**src/rtl/microfluidic_sequencer_top.sv**
```systemverilog
// rtl/microfluidic_sequencer_top.sv - programmable valve/pump sequencer with program RAM and four PWM channels
module microfluidic_sequencer_top #(
    parameter int DELAY_SCALE = 1,
    parameter int PWM_BITS    = 6
) (
    input  logic        clk,
    input  logic        rst,
    input  logic        start,
    input  logic [7:0]  i,
    input  logic [12:0] instruction,
    output logic        PWM_0,
    output logic        PWM_1,
    output logic        PWM_2,
    output logic        PWM_3,
    output logic        demux_out0,
    output logic        demux_out1,
    output logic        demux_out2,
    output logic        demux_out3,
    output logic        delay_start,
    output logic        count_done,
    output logic        rst_flag
);

    localparam int PW = (DELAY_SCALE > 1) ? $clog2(DELAY_SCALE) : 1;

    localparam logic [2:0] OP_SET  = 3'b001;
    localparam logic [2:0] OP_WAIT = 3'b010;
    localparam logic [2:0] OP_HALT = 3'b011;

    typedef enum logic [2:0] {
        S_IDLE,
        S_FETCH,
        S_EXEC,
        S_WAIT,
        S_HALT
    } state_t;

    state_t              state;
    state_t              next_state;
    logic [12:0]         mem [256];
    logic [12:0]         ir;
    logic [7:0]          pc;
    logic [9:0]          cnt;
    logic [PW-1:0]       presc;
    logic [5:0]          duty [4];
    logic [3:0]          demux_q;
    logic [PWM_BITS-1:0] c;
    logic [2:0]          opcode;
    logic                presc_last;
    logic                wait_done;

    assign opcode     = ir[12:10];
    assign presc_last = (presc == PW'(DELAY_SCALE - 1));
    // A zero count finishes on the first WAIT cycle; otherwise finish on the last prescaler slot of the last tick.
    assign wait_done  = (cnt == 10'd0) || ((cnt == 10'd1) && presc_last);

    assign demux_out0 = demux_q[0];
    assign demux_out1 = demux_q[1];
    assign demux_out2 = demux_q[2];
    assign demux_out3 = demux_q[3];
    assign rst_flag   = (state == S_HALT);

    assign PWM_0 = (c < PWM_BITS'(duty[0]));
    assign PWM_1 = (c < PWM_BITS'(duty[1]));
    assign PWM_2 = (c < PWM_BITS'(duty[2]));
    assign PWM_3 = (c < PWM_BITS'(duty[3]));

    // State register.
    always_ff @(posedge clk) begin
        if (rst) begin
            state <= S_IDLE;
        end else begin
            state <= next_state;
        end
    end

    // Next-state decode; start only matters in IDLE and HALT.
    always_comb begin
        next_state = state;
        case (state)
            S_IDLE:  if (start) next_state = S_FETCH;
            S_FETCH: next_state = S_EXEC;
            S_EXEC: begin
                case (opcode)
                    OP_WAIT: next_state = S_WAIT;
                    OP_HALT: next_state = S_HALT;
                    default: next_state = S_FETCH;
                endcase
            end
            S_WAIT:  if (wait_done) next_state = S_FETCH;
            S_HALT:  if (!start) next_state = S_IDLE;
            default: next_state = S_IDLE;
        endcase
    end

    // Program RAM: loaded only in IDLE, read synchronously into ir during FETCH; never cleared by reset.
    always_ff @(posedge clk) begin
        if (state == S_IDLE && !start) begin
            mem[i] <= instruction;
        end
        if (state == S_FETCH) begin
            ir <= mem[pc];
        end
    end

    // Datapath: pc, delay counter, duty registers, strobes and the free-running PWM counter.
    always_ff @(posedge clk) begin
        if (rst) begin
            pc          <= 8'd1;
            cnt         <= 10'd0;
            presc       <= '0;
            demux_q     <= 4'b0;
            delay_start <= 1'b0;
            count_done  <= 1'b0;
            c           <= '0;
            for (int k = 0; k < 4; k++) duty[k] <= 6'd0;
        end else begin
            c           <= c + 1'b1;
            demux_q     <= 4'b0;
            delay_start <= 1'b0;
            count_done  <= 1'b0;
            case (state)
                S_IDLE: pc <= 8'd1;
                S_EXEC: begin
                    case (opcode)
                        OP_SET: begin
                            for (int k = 0; k < 4; k++) begin
                                if (ir[6+k]) duty[k] <= ir[5:0];
                            end
                            demux_q <= ir[9:6];
                            pc      <= pc + 8'd1;
                        end
                        OP_WAIT: begin
                            delay_start <= 1'b1;
                            cnt         <= ir[9:0];
                            presc       <= '0;
                        end
                        OP_HALT: begin
                            for (int k = 0; k < 4; k++) duty[k] <= 6'd0;
                        end
                        default: pc <= pc + 8'd1;
                    endcase
                end
                S_WAIT: begin
                    if (wait_done) begin
                        count_done <= 1'b1;
                        pc         <= pc + 8'd1;
                    end else if (presc_last) begin
                        presc <= '0;
                        cnt   <= cnt - 10'd1;
                    end else begin
                        presc <= presc + 1'b1;
                    end
                end
                S_HALT: begin
                    for (int k = 0; k < 4; k++) duty[k] <= 6'd0;
                end
                default: ;
            endcase
        end
    end

endmodule

```
**config.mk**
```make
export PLATFORM = ihp-sg13g2
export DESIGN_NAME = microfluidic_sequencer_top
export DESIGN_NICKNAME = d
export VERILOG_FILES = /design/src/rtl/microfluidic_sequencer_top.sv
export SDC_FILE = /design/constraint.sdc
export NUM_CORES = 2
export LEC_CHECK = 0
export BUFFER_PORTS_ARGS = -buffer_cell sg13g2_buf_2
export CORE_UTILIZATION = 62
export CTS_CLUSTER_DIAMETER = 30
export CTS_CLUSTER_SIZE = 6
export DETAILED_ROUTE_END_ITERATION = 10
export PLACE_DENSITY = 0.82
export SYNTH_ARGS = -nofsm -noshare
export SYNTH_HDL_FRONTEND = slang
export SYNTH_SLANG_ARGS = --single-unit
```
**constraint.sdc**
```tcl
create_clock -name clk -period 1.8 [get_ports clk]
set_input_delay 0.27 -clock clk [delete_from_list [all_inputs] [get_ports clk]]
set_output_delay 0.27 -clock clk [all_outputs]
set_load 0.03 [all_outputs]
```
# After elaboration in Yosys (flattened, before gate mapping)
# Memories as Yosys holds them, arrays and structs flattened. A register that Yosys moved wholly into a read port is not among the register bits.
# Index checks and enable logic that the tools add are counted.
# classes
mul,0
n_reduce_logical,16
n_eq_ne,15
addsub,4
div_mod_pow,0
n_bitwise,16
muxes,61
magnitude_cmp,4
shift,0
# ops
op,count
6-bit 2-to-1 mux,12
1-bit 2-to-1 mux,36
10-bit 2-to-1 mux,3
6-bit < comparator,4
8-bit one-hot mux with 3 select lines,1
10-bit one-hot mux with 2 select lines,1
8-bit 2-to-1 mux,2
3-bit one-hot mux with 5 select lines,1
3-bit by 2-bit equality test with 1-bit output (second input constant),4
2-bit inequality test (second input constant),6
1-bit OR,12
10-bit by 1-bit equality test with 1-bit output (second input constant),1
10-bit zero test,1
10-bit by 1-bit subtractor with 10-bit output (second input constant),1
3-bit 2-to-1 mux,3
3-bit AND reduction,3
8-bit by 1-bit adder with 8-bit output (second input constant),1
6-bit by 1-bit adder with 6-bit output (second input constant),1
3-bit by 1-bit equality test with 1-bit output (second input constant),2
3-bit one-hot mux with 2 select lines,1
2-bit OR reduction,3
1-bit NOT,4
4-bit AND reduction,1
3-bit equality test (second input constant),1
other kinds (10),11
# totals
n_memories,2
latchBits,0
regBits,34
wordCells,126
in_bits,24
mem_bits_rw,3352
romBits,0
# mem_list
memory,depth,width,read_ports,rd_clocked_by_memory_dff,wr,line_no,source
mem,256,13,1,1,1,40,logic [12:0] mem [256];
duty,4,6,4,0,4,45,logic [5:0] duty [4];

# Depth between registers and ports, before layout
# depth
depth_word,8
mapped_depth,13
depth_no_buf,8

# Worst setup path after synthesis
# OpenSTA, ideal clock, no wires.
# synth_timing
kind,reg-to-reg
start,reg pc[0]
end,reg ir[3] (read register of mem)
t_required_ps,1681
stages_incl_launch_ff,12
setup_slack_ps,260
n_path_buf,5
arrival_time_ps,1421
setup_ps,119
path_cell_list,dfrbpq_1 > buf_8 > buf_16 > buf_8 > buf_8 > buf_4 > mux4_1 > a22oi_1 > a21oi_1 > a221oi_1 > o21ai_1 > a21o_1
# synth_lines
item,line_no,source
start: declaration,42,logic [7:0] pc;
start signal: assignment,131,pc <= pc + 8'd1;
start signal: assignment,141,default: pc <= pc + 8'd1;
start signal: assignment,147,pc <= pc + 8'd1;
end: declaration,41,logic [12:0] ir;

==> PnR_summary.wiki <==
{| class="wikitable"
! Metric !! Value
|-
| Status || finished, violations left
|-
| Violations in the final reports || fanout limit, setup timing
|-
| Largest vdd supply drop || 17.0 mV
|-
| Number of antenna violations at the first check in global routing || 5
|-
| Tap cell count || 0
|-
| HPWL reported at the end of detailed placement || 511000 µm
|-
| CTS tree || built
|-
| Actual slew at the worst max-slew pin || 0.580 ns
|-
| Fraction of synthesized area in multiplexers || 31.9%
|-
| Routed vias || 136k
|-
| Depth of the worst register-to-register path || 15
|-
| Final setup margin || -0.883 ns
|-
| Top-count cell post-synth || mux2_1
|-
| Router iterations before antenna repair || 5
|-
| Setup total negative slack || -751.37 ns
|-
| Final hold slack || 0.276 ns
|-
| Post-synth top flop || dfrbpq_1
|-
| Vias in the first global route || 124k
|-
| Pins over their slew limit || 0
|-
| TritonCTS buffer count || 1016
|-
| Required time of the critical path || 2.21 ns
|-
| Leading post-synthesis cells by instance count || 3457 x mux2_1, 3398 x dfrbpq_1, 839 x mux4_1
|-
| DRC violations left || 0
|-
| Area fraction in and, or, nand and nor cells after synthesis || 3.24%
|-
| Hold depth || 3
|-
| Average wire length per cell after detail routing || 59.3 µm
|-
| Routability congestion estimate || 0.544
|-
| Io pins || 35
|-
| Post-synth design cell area || 297000 µm²
|-
| Die area || 529000 µm²
|-
| Starting density of the core || 62.5%
|-
| Post-synthesis sequential element count || 3398
|-
| Final count of hold timing violations || 0
|-
| Maxcap violations || 0
|-
| Power density relative to cell area || 631 nW/µm²
|-
| Compound-cell area share of the yosys netlist || 1.84%
|-
| Area inside the core boundary || 476000 µm²
|-
| Worst clock skew || 0.0239 ns
|-
| Reported leakage power || 9730 nW
|-
| Launching instance or port of the critical path || pc[0]$_SDFFE_PP1P_
|-
| Area share of the leading cell type in the synthesized netlist || 56.0%
|-
| Area contributors post-synth || dfrbpq_1 56%, mux2_1 21%, mux4_1 11%
|-
| Finish-stage setup viols || 3363
|-
| Rel. slew slack || 76.9%
|-
| Post-detailed-route via-to-cell ratio || 7.91
|-
| Max-fanout violation count || 12
|-
| Total routed wirelength || 1020000 µm
|-
| Clock input transition at the sequential cells of the worst setup and hold paths || 0.03 ns
|-
| Sequential element share of the synthesized area || 56.0%
|-
| Width of the chip || 727 µm
|-
| Class of the most critical setup path || register to register
|-
| Number of cells produced by synthesis || 10.8k
|-
| Largest family of logic cells by synthesized area || multiplexers
|-
| Worst min-delay path class || input port to register
|-
| # clock sinks || 3398
|-
| Highest attainable clock frequency || 0.373 GHz
|-
| Clock Root Buffer || buf_16
|-
| Type of origin of the critical path || register
|-
| Max clock buf depth || 4
|-
| Wire length of the first global-routing pass || 1260000 µm
|-
| Residual antenna-violating net count after detailed routing || 0
|-
| Launch point of the worst reg-to-reg path || pc[0]$_SDFFE_PP1P_
|-
| Launch point of the worst hold path || instruction[0]
|-
| Yosys warning total || 1
|-
| Library cell occupying the most area in the post-synthesis netlist || dfrbpq_1
|-
| Total number of placement rows || 182
|-
| Maximum level of the CTS H-tree || 7
|-
| Crit path arrival time || 3.09 ns
|-
| Final Util || 83.3%
|-
| Final critical-path required period || 2.68 ns
|-
| Clock network latency to the later pin of the worst-skew pair || 0.53 ns
|-
| Fraction of layout instances using a drive strength above 1 || 20.1%
|-
| Per-instance average area after synthesis || 27.6 µm²
|-
| Area overhead of the layout relative to synthesis || 33.4%
|-
| Final #Nets || 16.5k
|-
| Violation count after the first detailed-route iteration || 18.6k
|-
| Total Routing Usage GR || 21.3%
|-
| Unrepaired setup endpoints after global routing || yes
|-
| Synthesized-area fraction occupied by xor and xnor cells || 0.0244%
|-
| Sort of element at the end of the critical path || register
|-
| Largest net degree at the start of global routing || 17
|-
| Grt ovf || 0
|-
| Maximum fanout count along the critical path || 8
|-
| Synth unique cells || 40
|-
| Count of port buffers added during placement || 34
|-
| Die Y || 727 µm
|-
| Crit share post-route || 149%
|}
power by group:
part / internal (W) / switching (W) / total (W)
combinational: 0.00513 / 0.00608 / 0.0112
sequential: 0.106 / 0.00166 / 0.108
clock: 0.0915 / 0.0392 / 0.131
total: 0.203 / 0.0470 / 0.250
cell usage in the layout, fill, tap and decap left out, types with 8 or more instances in the layout:
cell and instances:
buf_16 1198, mux2_1 3443, a22oi_1 82, mux2_2 14
nor2_1 138, nand4_1 41, and2_1 24, nand3_1 176
nand2b_1 207, buf_2 525, buf_8 853, nand2_1 188
nor3_2 10, a221oi_1 83, inv_4 66, inv_2 197
nor2b_1 25, a21o_1 20, o21ai_1 251, a21oi_1 66
nor4_2 8, buf_4 304, buf_1 992, or2_1 12
nand2_2 57, nor2_2 163, a21oi_2 24, antennanp 19
dfrbpq_1 3391, nor3_1 25, mux4_1 839, inv_1 255
tiehi 3398
critical path: stages, from the launching register on:
cell	delay, ns
dfrbpq_2	0.22
buf_4	0.13
buf_16	0.09
buf_8	0.11
buf_4	0.14
buf_4	0.13
nand2b_1	0.08
o21ai_1	0.08
a21o_1	0.19
o21ai_1	0.19
a221oi_1	0.21
nand2b_1	0.14
buf_4	0.12
a221oi_1	0.47
buf_2	0.22
nor3_2	0.04
per-layer routing:
metal   GRT usage, %  wire [µm]  vias to the layer above
Metal1             -          -                    51696
Metal2          52.2     462000                    68361
Metal3          28.2     361000                    14655
Metal4          7.21     183000                      861
Metal5         0.355      11000                        -
timing repair:
action                      CTS  global route
setup endpoints to repair  1008          2509
hold endpoints to repair     17             0
setup buffers                62           118
pin swaps                    70           114
hold buffers                  5             0
resized for setup           353           485
worst paths after layout:
path | end | slack, ns
worst max-delay path | ir[6]$_DFFE_PP_ | -0.88
worst min-delay path | mem[135][0]$_DFFE_PP_ | 0.28
worst max register to register | ir[6]$_DFFE_PP_ | -0.88
worst min register to register | duty[2][0]$_SDFFE_PP0P_ | 0.31
metrics by stage:
step | area, µm² | instances | total power [W] | setup WS (ns)
2_1_floorplan | 322000 | 14153 | 0.114 | 0.260
3_3_place_gp | 334000 | 15256 | 0.117 | -0.642
3_5_place_dp | 334000 | 15269 | 0.117 | -0.992
4_1_cts | 391000 | 17017 | 0.243 | -0.553
5_1_grt | 396000 | 17139 | 0.252 | -0.825
6_report | 396000 | 17149 | 0.250 | -0.883
state kept, by name, indices dropped and copies added (netlist names):
signal / cells
c: 6
cnt: 10
count_done: 1
delay_start: 1
demux_q: 4
duty: 24
ir: 13
mem: 3328
pc: 8
state: 3
cell type report:
cell class,instances,area [µm²]
clock buffer,1212,51100
tie,3398,24700
fill,11085,79500
sequential,3398,166000
clock inverter,473,3280
timing repair buffer,2665,39800
inverter,45,256
multi-input combinational,5939,111000
antenna,19,103
cell families after synthesis:
| logic type | after synthesis |
|---|---|
| AND/OR/NAND/NOR | 1109 |
| AO/OA/AOI/OAI | 529 |
| multiplexers | 4296 |
| buffers and inverters | 1418 |
| XOR/XNOR | 5 |
| other | 1 |
| flip-flops | 3398 |
(Power assumes the default switching activity.)
